File: src/rtl/clkgen_rst_seq.sv
`default_nettype none
// ============================================================================
// Module      : clkgen_rst_seq
// Description : Reset sequencer and clock-enable generator for the clk_sys
//               domain. Synchronises and filters PLL lock and the board reset,
//               then releases N_CH reset domains one at a time, STEP_CYCLES
//               apart. Each released domain receives a programmable
//               clock-enable strobe with a period of (div_q + 1) cycles.
//
// Ports       : clk_sys     in   system clock
//               rst_sys_n   in   synchronous active-low reset
//               pll_locked  in   PLL LOCKED, asynchronous to clk_sys
//               ext_rst_n   in   board reset button, asynchronous, active-low
//               div_cfg     in   per-channel divider, channel i at [i*DIV_W +: DIV_W]
//               rst_ch_n    out  per-channel active-low reset (registered)
//               clk_en      out  per-channel clock-enable strobe (registered)
//               seq_done    out  high while in RUN
//               lock_lost   out  sticky: lock dropped after sequencing began
//               state       out  0 IDLE, 1 FILTER, 2 RELEASE, 3 RUN
//
// Revision    : 1.0 - initial release
// ============================================================================
module clkgen_rst_seq #(
    parameter int N_CH        = 4,
    parameter int SYNC_STAGES = 2,
    parameter int LOCK_FILTER = 16,
    parameter int STEP_CYCLES = 8,
    parameter int CNT_W       = 8,
    parameter int DIV_W       = 8
) (
    input  logic                   clk_sys,
    input  logic                   rst_sys_n,
    input  logic                   pll_locked,
    input  logic                   ext_rst_n,
    input  logic [N_CH*DIV_W-1:0]  div_cfg,
    output logic [N_CH-1:0]        rst_ch_n,
    output logic [N_CH-1:0]        clk_en,
    output logic                   seq_done,
    output logic                   lock_lost,
    output logic [1:0]             state
);

    localparam int IDX_W = (N_CH > 1) ? $clog2(N_CH) : 1;

    localparam logic [CNT_W-1:0] FILTER_LAST = CNT_W'(LOCK_FILTER - 1);
    localparam logic [CNT_W-1:0] STEP_LAST   = CNT_W'(STEP_CYCLES - 1);
    localparam logic [IDX_W-1:0] LAST_IDX    = IDX_W'(N_CH - 1);
    localparam logic [N_CH-1:0]  CH_ONE      = N_CH'(1);

    typedef enum logic [1:0] {
        ST_IDLE    = 2'd0,
        ST_FILTER  = 2'd1,
        ST_RELEASE = 2'd2,
        ST_RUN     = 2'd3
    } state_t;

    // ------------------------------------------------------------------
    // Input synchronisers
    // ------------------------------------------------------------------
    logic [SYNC_STAGES-1:0] lock_sync_q;
    logic [SYNC_STAGES-1:0] ext_sync_q;
    logic                   locked_s;
    logic                   ext_rst_n_s;
    logic                   ok;

    always_ff @(posedge clk_sys) begin
        if (!rst_sys_n) begin
            lock_sync_q <= '0;
            ext_sync_q  <= '0;
        end else begin
            lock_sync_q <= {lock_sync_q[SYNC_STAGES-2:0], pll_locked};
            ext_sync_q  <= {ext_sync_q[SYNC_STAGES-2:0], ext_rst_n};
        end
    end

    assign locked_s    = lock_sync_q[SYNC_STAGES-1];
    assign ext_rst_n_s = ext_sync_q[SYNC_STAGES-1];
    assign ok          = locked_s & ext_rst_n_s;

    // ------------------------------------------------------------------
    // Sequencer FSM
    // ------------------------------------------------------------------
    state_t             state_q, state_d;
    logic [CNT_W-1:0]   cnt_q, cnt_d;
    logic [IDX_W-1:0]   idx_q, idx_d;
    logic [N_CH-1:0]    rst_ch_q, rst_ch_d;
    logic               lock_lost_q, lock_lost_d;

    always_ff @(posedge clk_sys) begin
        if (!rst_sys_n) begin
            state_q     <= ST_IDLE;
            cnt_q       <= '0;
            idx_q       <= '0;
            rst_ch_q    <= '0;
            lock_lost_q <= 1'b0;
        end else begin
            state_q     <= state_d;
            cnt_q       <= cnt_d;
            idx_q       <= idx_d;
            rst_ch_q    <= rst_ch_d;
            lock_lost_q <= lock_lost_d;
        end
    end

    always_comb begin
        state_d     = state_q;
        cnt_d       = cnt_q;
        idx_d       = idx_q;
        rst_ch_d    = rst_ch_q;
        lock_lost_d = lock_lost_q;

        case (state_q)
            ST_IDLE: begin
                if (ok) begin
                    state_d = ST_FILTER;
                    cnt_d   = '0;
                end
            end

            ST_FILTER: begin
                // Any low cycle restarts the filter from zero.
                if (!ok) begin
                    state_d = ST_IDLE;
                    cnt_d   = '0;
                end else if (cnt_q == FILTER_LAST) begin
                    state_d = ST_RELEASE;
                    cnt_d   = '0;
                    idx_d   = '0;
                end else begin
                    cnt_d = cnt_q + CNT_W'(1);
                end
            end

            ST_RELEASE, ST_RUN: begin
                if (!ok) begin
                    // Fault takes priority over a release due this cycle.
                    state_d  = ST_IDLE;
                    cnt_d    = '0;
                    idx_d    = '0;
                    rst_ch_d = '0;
                    if (!locked_s) begin
                        lock_lost_d = 1'b1;
                    end
                end else if (state_q == ST_RELEASE) begin
                    // cnt counts down the gap to the next release; zero on
                    // entry so channel 0 goes out at the end of the first
                    // RELEASE cycle.
                    if (cnt_q == '0) begin
                        rst_ch_d = rst_ch_q | (CH_ONE << idx_q);
                        cnt_d    = STEP_LAST;
                        if (idx_q == LAST_IDX) begin
                            state_d = ST_RUN;
                        end else begin
                            idx_d = idx_q + IDX_W'(1);
                        end
                    end else begin
                        cnt_d = cnt_q - CNT_W'(1);
                    end
                end
            end

            default: begin
                state_d = ST_IDLE;
            end
        endcase
    end

    assign rst_ch_n  = rst_ch_q;
    assign lock_lost = lock_lost_q;
    assign seq_done  = (state_q == ST_RUN);
    assign state     = state_q;

    // ------------------------------------------------------------------
    // Per-channel clock-enable dividers
    // ------------------------------------------------------------------
    for (genvar i = 0; i < N_CH; i++) begin : g_ch
        logic [DIV_W-1:0] div_cnt_q, div_cnt_d;
        logic [DIV_W-1:0] div_q, div_d;
        logic             en_q, en_d;

        always_comb begin
            // Held in reset or wrapping: restart count, sample new divider.
            div_cnt_d = '0;
            div_d     = div_cfg[i*DIV_W +: DIV_W];
            if (rst_ch_q[i] && (div_cnt_q != div_q)) begin
                div_cnt_d = div_cnt_q + DIV_W'(1);
                div_d     = div_q;
            end
            // Strobe is registered from next-state values so that it lines
            // up with the cycle in which div_cnt == div_q; with div_q = 0 it
            // rises together with rst_ch_n.
            en_d = rst_ch_d[i] && (div_cnt_d == div_d);
        end

        always_ff @(posedge clk_sys) begin
            if (!rst_sys_n) begin
                div_cnt_q <= '0;
                div_q     <= '0;
                en_q      <= 1'b0;
            end else begin
                div_cnt_q <= div_cnt_d;
                div_q     <= div_d;
                en_q      <= en_d;
            end
        end

        assign clk_en[i] = en_q;
    end

endmodule
`default_nettype wire

File: config.mk
export PLATFORM = ihp-sg13g2
export DESIGN_NAME = clkgen_rst_seq
export DESIGN_NICKNAME = d
export VERILOG_FILES = /design/src/rtl/clkgen_rst_seq.sv
export SDC_FILE = /design/constraint.sdc
export NUM_CORES = 1
export LEC_CHECK = 0
export BUFFER_PORTS_ARGS = -buffer_cell sg13g2_buf_2
export CORE_UTILIZATION = 59
export DETAILED_ROUTE_END_ITERATION = 8
export PLACE_DENSITY = 0.81
export SKIP_CTS_REPAIR_TIMING = 1
export SLEW_MARGIN = 20
export SYNTH_ARGS = -nofsm -noshare
export SYNTH_HDL_FRONTEND = slang
export SYNTH_SLANG_ARGS = --single-unit
File: constraint.sdc
create_clock -name clk_sys -period 3.98 [get_ports clk_sys]
set_input_delay 0.597 -clock clk_sys [delete_from_list [all_inputs] [get_ports clk_sys]]
set_output_delay 0.597 -clock clk_sys [all_outputs]
set_load 0.005 [all_outputs]
==> results of run 1 <==
-- metal layers --
layer,track usage [%],vias to the layer above
Metal3,12.62,95
Metal2,21.40,1818
Metal4,0.1547,0
Metal5,0,-
Metal1,-,2232
-- placed cells by master (no fill, tap or decap), types with 27 or more instances in the layout --
cell type and n:
tiehi 89, buf_2 47, nor2_1 58, xor2_1 35, a21oi_1 27, nand2_1 48
xnor2_1 37, mux2_1 33, and2_1 35, dfrbpq_1 89
-- area by class of cell --
| type | count | area (µm²) |
|---|---|---|
| Tie cell | 89 | 645.9 |
| Clock buffer | 17 | 391.9 |
| Multi-Input combinational cell | 434 | 4694 |
| Inverter | 17 | 92.53 |
| Clock inverter | 7 | 38.10 |
| Sequential cell | 89 | 4360 |
| Fill cell | 769 | 4984 |
| Timing Repair Buffer | 71 | 600.6 |
-- cell usage after synthesis, types with 19 or more instances --
library cell,count
a21oi_1,27
and2_1,35
buf_1,32
dfrbpq_1,89
mux2_1,33
nand2_1,48
nand3_1,23
nor2_1,58
nor2b_1,19
o21ai_1,21
xnor2_1,37
xor2_1,35
-- power groups by stage --
stage | registers [µW] | logic, µW | clock network, µW
after floorplan | 1250 | 51.7 | 0
after global placement | 1250 | 72.5 | 0
after detailed placement | 1250 | 74.7 | 0
after CTS | 1240 | 75.4 | 543
after global routing | 1240 | 86.5 | 582
final | 1240 | 77.4 | 532
-- cells by family (layout without fill, tap and decap cells) --
group	after synthesis	count (layout)	synth area share [%]
AND/OR/NAND/NOR	261	261	24.65
flip-flops	89	89	45.57
XOR/XNOR	72	72	10.92
AO/OA/AOI/OAI	68	68	7.223
buffers and inverters	62	112	5.291
multiplexers	33	33	6.258
other	1	89	0.07586
-- per-stage QoR --
step | utilization (%) | power [µW]
detailed placement | 65.75 | 1324
global placement | 65.75 | 1321
global route | 68.47 | 1906
floorplan | - | 1298
CTS | 68.47 | 1855
finish | 68.47 | 1846
-- flip-flops by register name (all words and copies together), names as in the netlist --
| signal | count |
|---|---|
| cnt_q | 8 |
| g_ch.div_q | 32 |
| g_ch.en_q | 4 |
| lock_lost | 1 |
| rst_ch_n | 4 |
| idx_q | 2 |
| g_ch.div_cnt_q | 32 |
| lock_sync_q | 2 |
| ext_sync_q | 2 |
| state | 2 |
-- worst paths after layout --
check	startpoint	depth (start not counted)	to
setup / recovery	g_ch[3].div_cnt_q[6]$_SDFF_PN0_	7	g_ch[3].en_q$_SDFF_PN0_
hold / removal	lock_sync_q[0]$_SDFF_PN0_	1	lock_sync_q[1]$_SDFF_PN0_
setup reg to reg	g_ch[3].div_cnt_q[6]$_SDFF_PN0_	7	g_ch[3].en_q$_SDFF_PN0_
hold reg to reg	lock_sync_q[0]$_SDFF_PN0_	1	lock_sync_q[1]$_SDFF_PN0_
-- worst max-delay path, stage by stage, from the launching register on --
cell and delay, ns:
dfrbpq_1 0.22, xor2_1 0.14, nor4_1 0.19, nand4_1 0.30, nand2_1 0.19, buf_1 0.23
a22oi_1 0.14, a221oi_1 0.14
==> impl_metrics.tcl, run 1 <==
set metrics [dict create \
    drcViolationCount 0 \
    clk_latency_ns 0.34 \
    finalCritPeriodShare_pct 42.82 \
    peakVddDrop_uv 5592 \
    numCtsBuffers 17 \
    timing.critical_path.from_type "flip-flop" \
    drv_cap 0 \
    vias_per_cell 5.725 \
    wl_per_cell_um 21.40 \
    p_sw_uw 274.2 \
    synthTopCellsByArea "dfrbpq_1 46%, mux2_1 6.3%, xnor2_1 5.6%" \
    drv_fanout 1 \
    critical_path_class "reg -> reg" \
    cp.required_ns 4.16 \
    place_ws_ns 2.348 \
    wl_metal4_um 448 \
    p_seq_share_pct 67.0 \
    top_layer "Metal4" \
    grt_pass1_vias 4200 \
    ant_nets 0 \
    setup_tns_ns 0 \
    overflow 0 \
    ys_types 36 \
    min_path_type "reg -> reg" \
    hold_viol 0 \
    worstPathMaxFanout 8 \
    drtPass1Iterations 4 \
    synthFlopType "dfrbpq_1" \
    antenna_found_initial 0 \
    drive_gt1_share_pct 10.08 \
    layout.nets 755 \
    rrSetupSlack_ns 2.28 \
    critPathArrivalTime_ns 1.88 \
    worst_slack_ns 2.276 \
    fin_cells 724 \
    cts_sinks 89 \
    synth_largest_area_cell "dfrbpq_1" \
    holdWs_ns 0.2615 \
    cts-root-buf "buf_4" \
    internal_power_uw 1571 \
    outcome "complete, but fails checks" \
    start_util_pct 60.53 \
    taps 0 \
    wl_metal3_um 6375 \
    endpoint_kind "flip-flop" \
    design_area_um2 10820 \
    diodes 0 \
    power_density_nw_per_um2 170.6 \
    synth_top_area_share_pct 45.57 \
    tightest_slew_ns 0.3971 \
    rsz0062_at_grt "false" \
    fin_crit_ns 1.704 \
    cts_tree "built" \
    area_growth_pct 13.12 \
    die_y_um 162.3 \
    syn-cell-area_um2 9567 \
    num_vias 4145 \
    track_usage_pct 8.291 \
    max_clock_freq_mhz 586.8 \
    clkTransAtPathRegs_ns 0.04 \
    grt_first_pass_wirelength_um 25570 \
    fin_worst_skew_ns 0.002761 \
    drtIter0Drc 182 \
    slew_violations 0 \
    pwr-share-clk_pct 28.8 \
    swShare_pct 14.85 \
    ys.warnings.count 1 \
    synth.avg_cell_area_um2 16.33 \
    dpl.hpwl_um 12000 \
    coreArea_um2 15810 \
    slew_headroom_pct 84.16 \
    netlist_instances 586 \
    die_width_um 162.3 \
    io_buffers 47 \
    rows 33 \
    setup_viol_count_final 0 \
    h-tree-depth 4 \
    ios 48 \
    metal2_length_um 8670 \
    finalWirelength_um 15490 \
    p_comb_share_pct 4.2 \
    ys_ff_latch 89 \
    dieArea_um2 26350 \
    grt_max_degree 17 \
    post-place-cells 700 \
    gp_congestion 0.4828 \
    clk_path_buf_depth 2 \
    p_leak_uw 0.3631 \
    seq_area_frac_synth_pct 45.57 \
    dpl-instance-area_um2 10390 \
    violations "fanout limit" \
]
No activity file was read; power rests on OpenSTA's default activity.
==> run 2: changes to the inputs <==
==> constraint.sdc (replaced) <==
create_clock -name clk_sys -period 1.6 [get_ports clk_sys]
set_input_delay 0.24 -clock clk_sys [delete_from_list [all_inputs] [get_ports clk_sys]]
set_output_delay 0.24 -clock clk_sys [all_outputs]
set_load 0.005 [all_outputs]
==> impl_metrics.tcl, run 2 (synthesis results as in run 1) <==
set metrics [dict create \
    outcome "complete, but fails checks" \
    violations "fanout limit" \
    cts-root-buf "buf_4" \
    r2r_start "g_ch[2].div_cnt_q[0]$_SDFF_PN0_" \
    internal_power_uw 3910 \
    power_density_nw_per_um2 422.4 \
    cp.required_ns 1.82 \
    finalWirelength_um 15650 \
    cts_sinks 89 \
    io_buffers 47 \
    final_cell_mix "89 x dfrbpq_1, 89 x tiehi, 58 x nor2_1, 52 x buf_2, 48 x nand2_1" \
    peakVddDrop_uv 4845 \
    drcViolationCount 0 \
    p_sw_uw 689.3 \
    die_width_um 162.3 \
    fin_cells 730 \
    ios 48 \
    worstPathMaxFanout 8 \
    p_comb_share_pct 4.2 \
    grt_max_degree 17 \
    rows 33 \
    wl_metal3_um 6342 \
    clkTransAtPathRegs_ns 0.04 \
    slew_violations 0 \
    slew_headroom_pct 85.00 \
    crit_path_end "g_ch[2].div_q[0]$_SDFF_PN0_" \
    antenna_found_initial 0 \
    power_uw 4600 \
    clk_latency_ns 0.33 \
    drtIter0Drc 197 \
    ant_nets 0 \
    pwr-share-clk_pct 28.9 \
    endpoint_kind "flip-flop" \
    grt_pass1_vias 4311 \
    critPathArrivalTime_ns 1.67 \
    reg_top3 "g_ch.div_cnt_q x32, g_ch.div_q x32, cnt_q x8" \
    finalCritPeriodShare_pct 90.77 \
    p_leak_uw 0.3547 \
    fin_worst_skew_ns 0.003686 \
    track_usage_pct 8.446 \
    area_growth_pct 13.81 \
    rrSetupSlack_ns 0.15 \
    drv_cap 0 \
    numCtsBuffers 17 \
    fin_crit_ns 1.452 \
    start_util_pct 60.53 \
    wl_metal4_um 616 \
    cp-startpoint "g_ch[2].div_cnt_q[0]$_SDFF_PN0_" \
    vias_per_cell 5.747 \
    max_clock_freq_mhz 688.6 \
    critical_path_class "reg -> reg" \
    diodes 0 \
    grt_first_pass_wirelength_um 26270 \
    swShare_pct 14.99 \
    dpl.hpwl_um 12490 \
    metal2_length_um 8691 \
    post-place-cells 704 \
    layout.nets 761 \
    min_path_type "in -> reg" \
    setup_viol_count_final 0 \
    tightest_slew_ns 0.3762 \
    h-tree-depth 4 \
    drtPass1Iterations 5 \
    hold_viol 0 \
    dieArea_um2 26350 \
    gp_congestion 0.4949 \
    num_vias 4195 \
    final_util_pct 68.88 \
    r2r-end "g_ch[2].div_q[0]$_SDFF_PN0_" \
    holdWs_ns 0.05600 \
    taps 0 \
    timing.critical_path.from_type "flip-flop" \
    cts_tree "built" \
    clk_path_buf_depth 2 \
    drv_fanout 1 \
    die_y_um 162.3 \
    overflow 0 \
    drive_gt1_share_pct 10.96 \
    p_seq_share_pct 66.9 \
    rr_worst_depth 7 \
    coreArea_um2 15810 \
    wl_per_cell_um 21.44 \
]
run 2: changes by cell type in the layout (fill, tap and decap cells not counted):
cell    delta
buf_1      +1
buf_2      +5
nor4_1     -1
nor4_2     +1
or2_1      -1
or2_2      +1
run 2: power groups by stage:
stage | Sequential, µW | Clock, µW | Combinational, µW
after global placement | 3110 | 0 | 182
after CTS | 3080 | 1360 | 189
after global routing | 3080 | 1450 | 219
final | 3080 | 1330 | 195
after floorplan | 3100 | 0 | 129
after detailed placement | 3110 | 0 | 188
run 2: how the worst min path moves through the flow:
| stage | startpoint | end | cells after the start |
|---|---|---|---|
| final | ext_rst_n | ext_sync_q[0]$_SDFF_PN0_ | 2 |
| after global routing | ext_rst_n | ext_sync_q[0]$_SDFF_PN0_ | 2 |
| after CTS | ext_rst_n | ext_sync_q[0]$_SDFF_PN0_ | 2 |
| after detailed placement | ext_sync_q[0]$_SDFF_PN0_ | ext_sync_q[1]$_SDFF_PN0_ | 1 |
| after global placement | lock_sync_q[0]$_SDFF_PN0_ | lock_sync_q[1]$_SDFF_PN0_ | 1 |
| after floorplan | ext_sync_q[0]$_SDFF_PN0_ | ext_sync_q[1]$_SDFF_PN0_ | 1 |
run 2: metrics by stage:
step	cell area [µm²]	setup TNS, ns	worst slack, ns
global placement	10430	0	0.1513
finish	10890	0	0.1477
detailed placement	10430	0	0.1205
CTS	10860	0	0.1093
global route	10890	-0.008352	-0.008352
floorplan	10210	0	0.2968
run 2: area by class of cell:
type,count,area (µm²)
repair buffers,77,653.2
multi-input cells,434,4707
flip-flops and latches,89,4360
clock inverters,7,38.10
clock buffers,17,391.9
fillers,780,4919
tie cells,89,645.9
inverters,17,92.53
run 2: worst max-delay path: stages (launching register included):
cell,delay (ns)
dfrbpq_1,0.27
xor2_1,0.14
nor4_1,0.17
nand4_1,0.19
nand2_1,0.12
buf_2,0.17
mux2_1,0.19
and2_1,0.08
run 2: per-layer routing:
metal	track usage, %	share of wire [%]
Metal2	22.16	56
Metal3	12.70	41
Metal4	0	3.9
Metal5	0	0
==> run 3: changes to the inputs <==
--- a/config.mk
+++ b/config.mk
@@ -6,9 +6,9 @@
 export NUM_CORES = 1
 export LEC_CHECK = 0
 export BUFFER_PORTS_ARGS = -buffer_cell sg13g2_buf_2
-export CORE_UTILIZATION = 59
+export CORE_UTILIZATION = 45
 export DETAILED_ROUTE_END_ITERATION = 8
-export PLACE_DENSITY = 0.81
+export PLACE_DENSITY_LB_ADDON = 0.1
 export SKIP_CTS_REPAIR_TIMING = 1
 export SLEW_MARGIN = 20
 export SYNTH_ARGS = -nofsm -noshare
==> constraint.sdc (replaced) <==
create_clock -name clk_sys -period 1.4 [get_ports clk_sys]
set_input_delay 0.21 -clock clk_sys [delete_from_list [all_inputs] [get_ports clk_sys]]
set_output_delay 0.21 -clock clk_sys [all_outputs]
set_load 0.005 [all_outputs]
==> impl_metrics.tcl, run 3 (synthesis results as in run 1) <==
set metrics [dict create \
    dpl.hpwl_um 12760 \
    cts-root-buf "buf_8" \
    drtPass1Iterations 4 \
    antenna_found_initial 0 \
    max_clock_freq_mhz 739.6 \
    grt_first_pass_wirelength_um 26340 \
    clkTransAtPathRegs_ns 0.03 \
    slew_violations 0 \
    ant_nets 0 \
    multi_input_area_um2 4712 \
    fill_cells 1189 \
    overflow 0 \
    cp.required_ns 1.59 \
    metal2_length_um 9189 \
    slew_headroom_pct 83.79 \
    cts_tree "built" \
    reg_top3 "g_ch.div_cnt_q x32, g_ch.div_q x32, cnt_q x8" \
    finalWirelength_um 16300 \
    dieArea_um2 32690 \
    die_y_um 180.8 \
    drcViolationCount 0 \
    seq_area_um2 4364 \
    clk_latency_ns 0.30 \
    setup_viol_count_final 0 \
    gp_congestion 0.4950 \
    outcome "complete, but fails checks" \
    final_util_pct 55.12 \
    area_growth_pct 20.35 \
    io_buffers 47 \
    critical_path_class "reg -> reg" \
    endpoint_kind "flip-flop" \
    grt_max_degree 17 \
    start_util_pct 45.80 \
    drive_gt1_share_pct 11.81 \
    grt_pass1_vias 4384 \
    numCtsBuffers 17 \
    wl_metal3_um 6784 \
    power_density_nw_per_um2 545.1 \
    drtIter0Drc 223 \
    h-tree-depth 4 \
    hold_viol 0 \
    worstPathMaxFanout 4 \
    vias_per_cell 5.572 \
    coreArea_um2 20890 \
    wl_per_cell_um 21.39 \
    fin_crit_ns 1.352 \
    layout.nets 793 \
    track_usage_pct 6.935 \
    violations "fanout limit" \
    fin_worst_skew_ns 0.003484 \
    rows 38 \
    post-place-cells 728 \
    taps 0 \
    peakVddDrop_uv 9494 \
    ios 48 \
    diodes 0 \
    cts_sinks 89 \
    drv_fanout 1 \
    timing.critical_path.from_type "flip-flop" \
    die_width_um 180.8 \
    setup_tns_ns 0 \
    tightest_slew_ns 0.4064 \
    p_leak_uw 0.6398 \
    final_common_cell "tiehi" \
    min_path_type "in -> reg" \
    finalCritPeriodShare_pct 96.58 \
    fin_cells 762 \
    clk_path_buf_depth 2 \
    drv_cap 0 \
    wl_metal4_um 322 \
    num_vias 4246 \
    final_cell_mix "89 x tiehi, 87 x dfrbpq_1, 58 x nor2_1, 55 x buf_2, 51 x buf_1" \
    critPathArrivalTime_ns 1.54 \
    top_layer "Metal4" \
]
-- run 3: changes by cell type in the layout (fill, tap and decap cells not counted), sizes merged --
cell,previous run,this run
buf,94,126
-- run 3: layout make-up --
type                    count  area share [%]
multi-input cells         434           40.92
flip-flops and latches     89           37.90
repair buffers            109           7.926
clock buffers              17           6.508
tie cells                  89           5.610
inverters                  17          0.8037
clock inverters             7          0.3309
-- run 3: worst paths after layout --
path / startpoint / end / slack (ns) / cells past startpoint
max reg2reg: g_ch[1].div_cnt_q[2]$_SDFF_PN0_ / g_ch[1].div_q[1]$_SDFF_PN0_ / 0.05 / 7
min: pll_locked / lock_sync_q[0]$_SDFF_PN0_ / 0.06 / 2
max: g_ch[1].div_cnt_q[2]$_SDFF_PN0_ / g_ch[1].div_q[1]$_SDFF_PN0_ / 0.05 / 7
min reg2reg: lock_sync_q[0]$_SDFF_PN0_ / lock_sync_q[1]$_SDFF_PN0_ / 0.27 / 1
-- run 3: where the power goes --
part	internal, µW	total, µW	switching [µW]
Clock	1720	2520	798
Combinational	111	232	121
Sequential	3490	3520	29.4
Total	5330	6280	949
-- run 3: worst max-delay path, stage by stage (launching register included) --
cell and delay [ns]:
dfrbpq_1 0.21, xnor2_1 0.14, nand4_1 0.16, nor4_2 0.18, a21o_1 0.18, buf_2 0.13
mux2_1 0.17, and2_1 0.08
-- run 3: per-stage QoR --
stage          power [µW]  area, µm²  hold WS (ns)  setup WS [ns]
6_report             6277      11510       0.06381        0.04792
5_1_grt              6473      11510       0.04192       -0.04131
4_1_cts              6334      11400       0.04560        0.01898
3_5_place_dp         3775      10610        0.2584        0.02573
3_3_place_gp         3769      10610        0.2562        0.06166
2_1_floorplan        3689      10210        0.2490        0.09684
-- run 3: metal layers --
layer	global-route usage, %	up-vias
Metal5	0	-
Metal4	0	0
Metal2	18.01	1881
Metal1	-	2301
Metal3	10.58	64
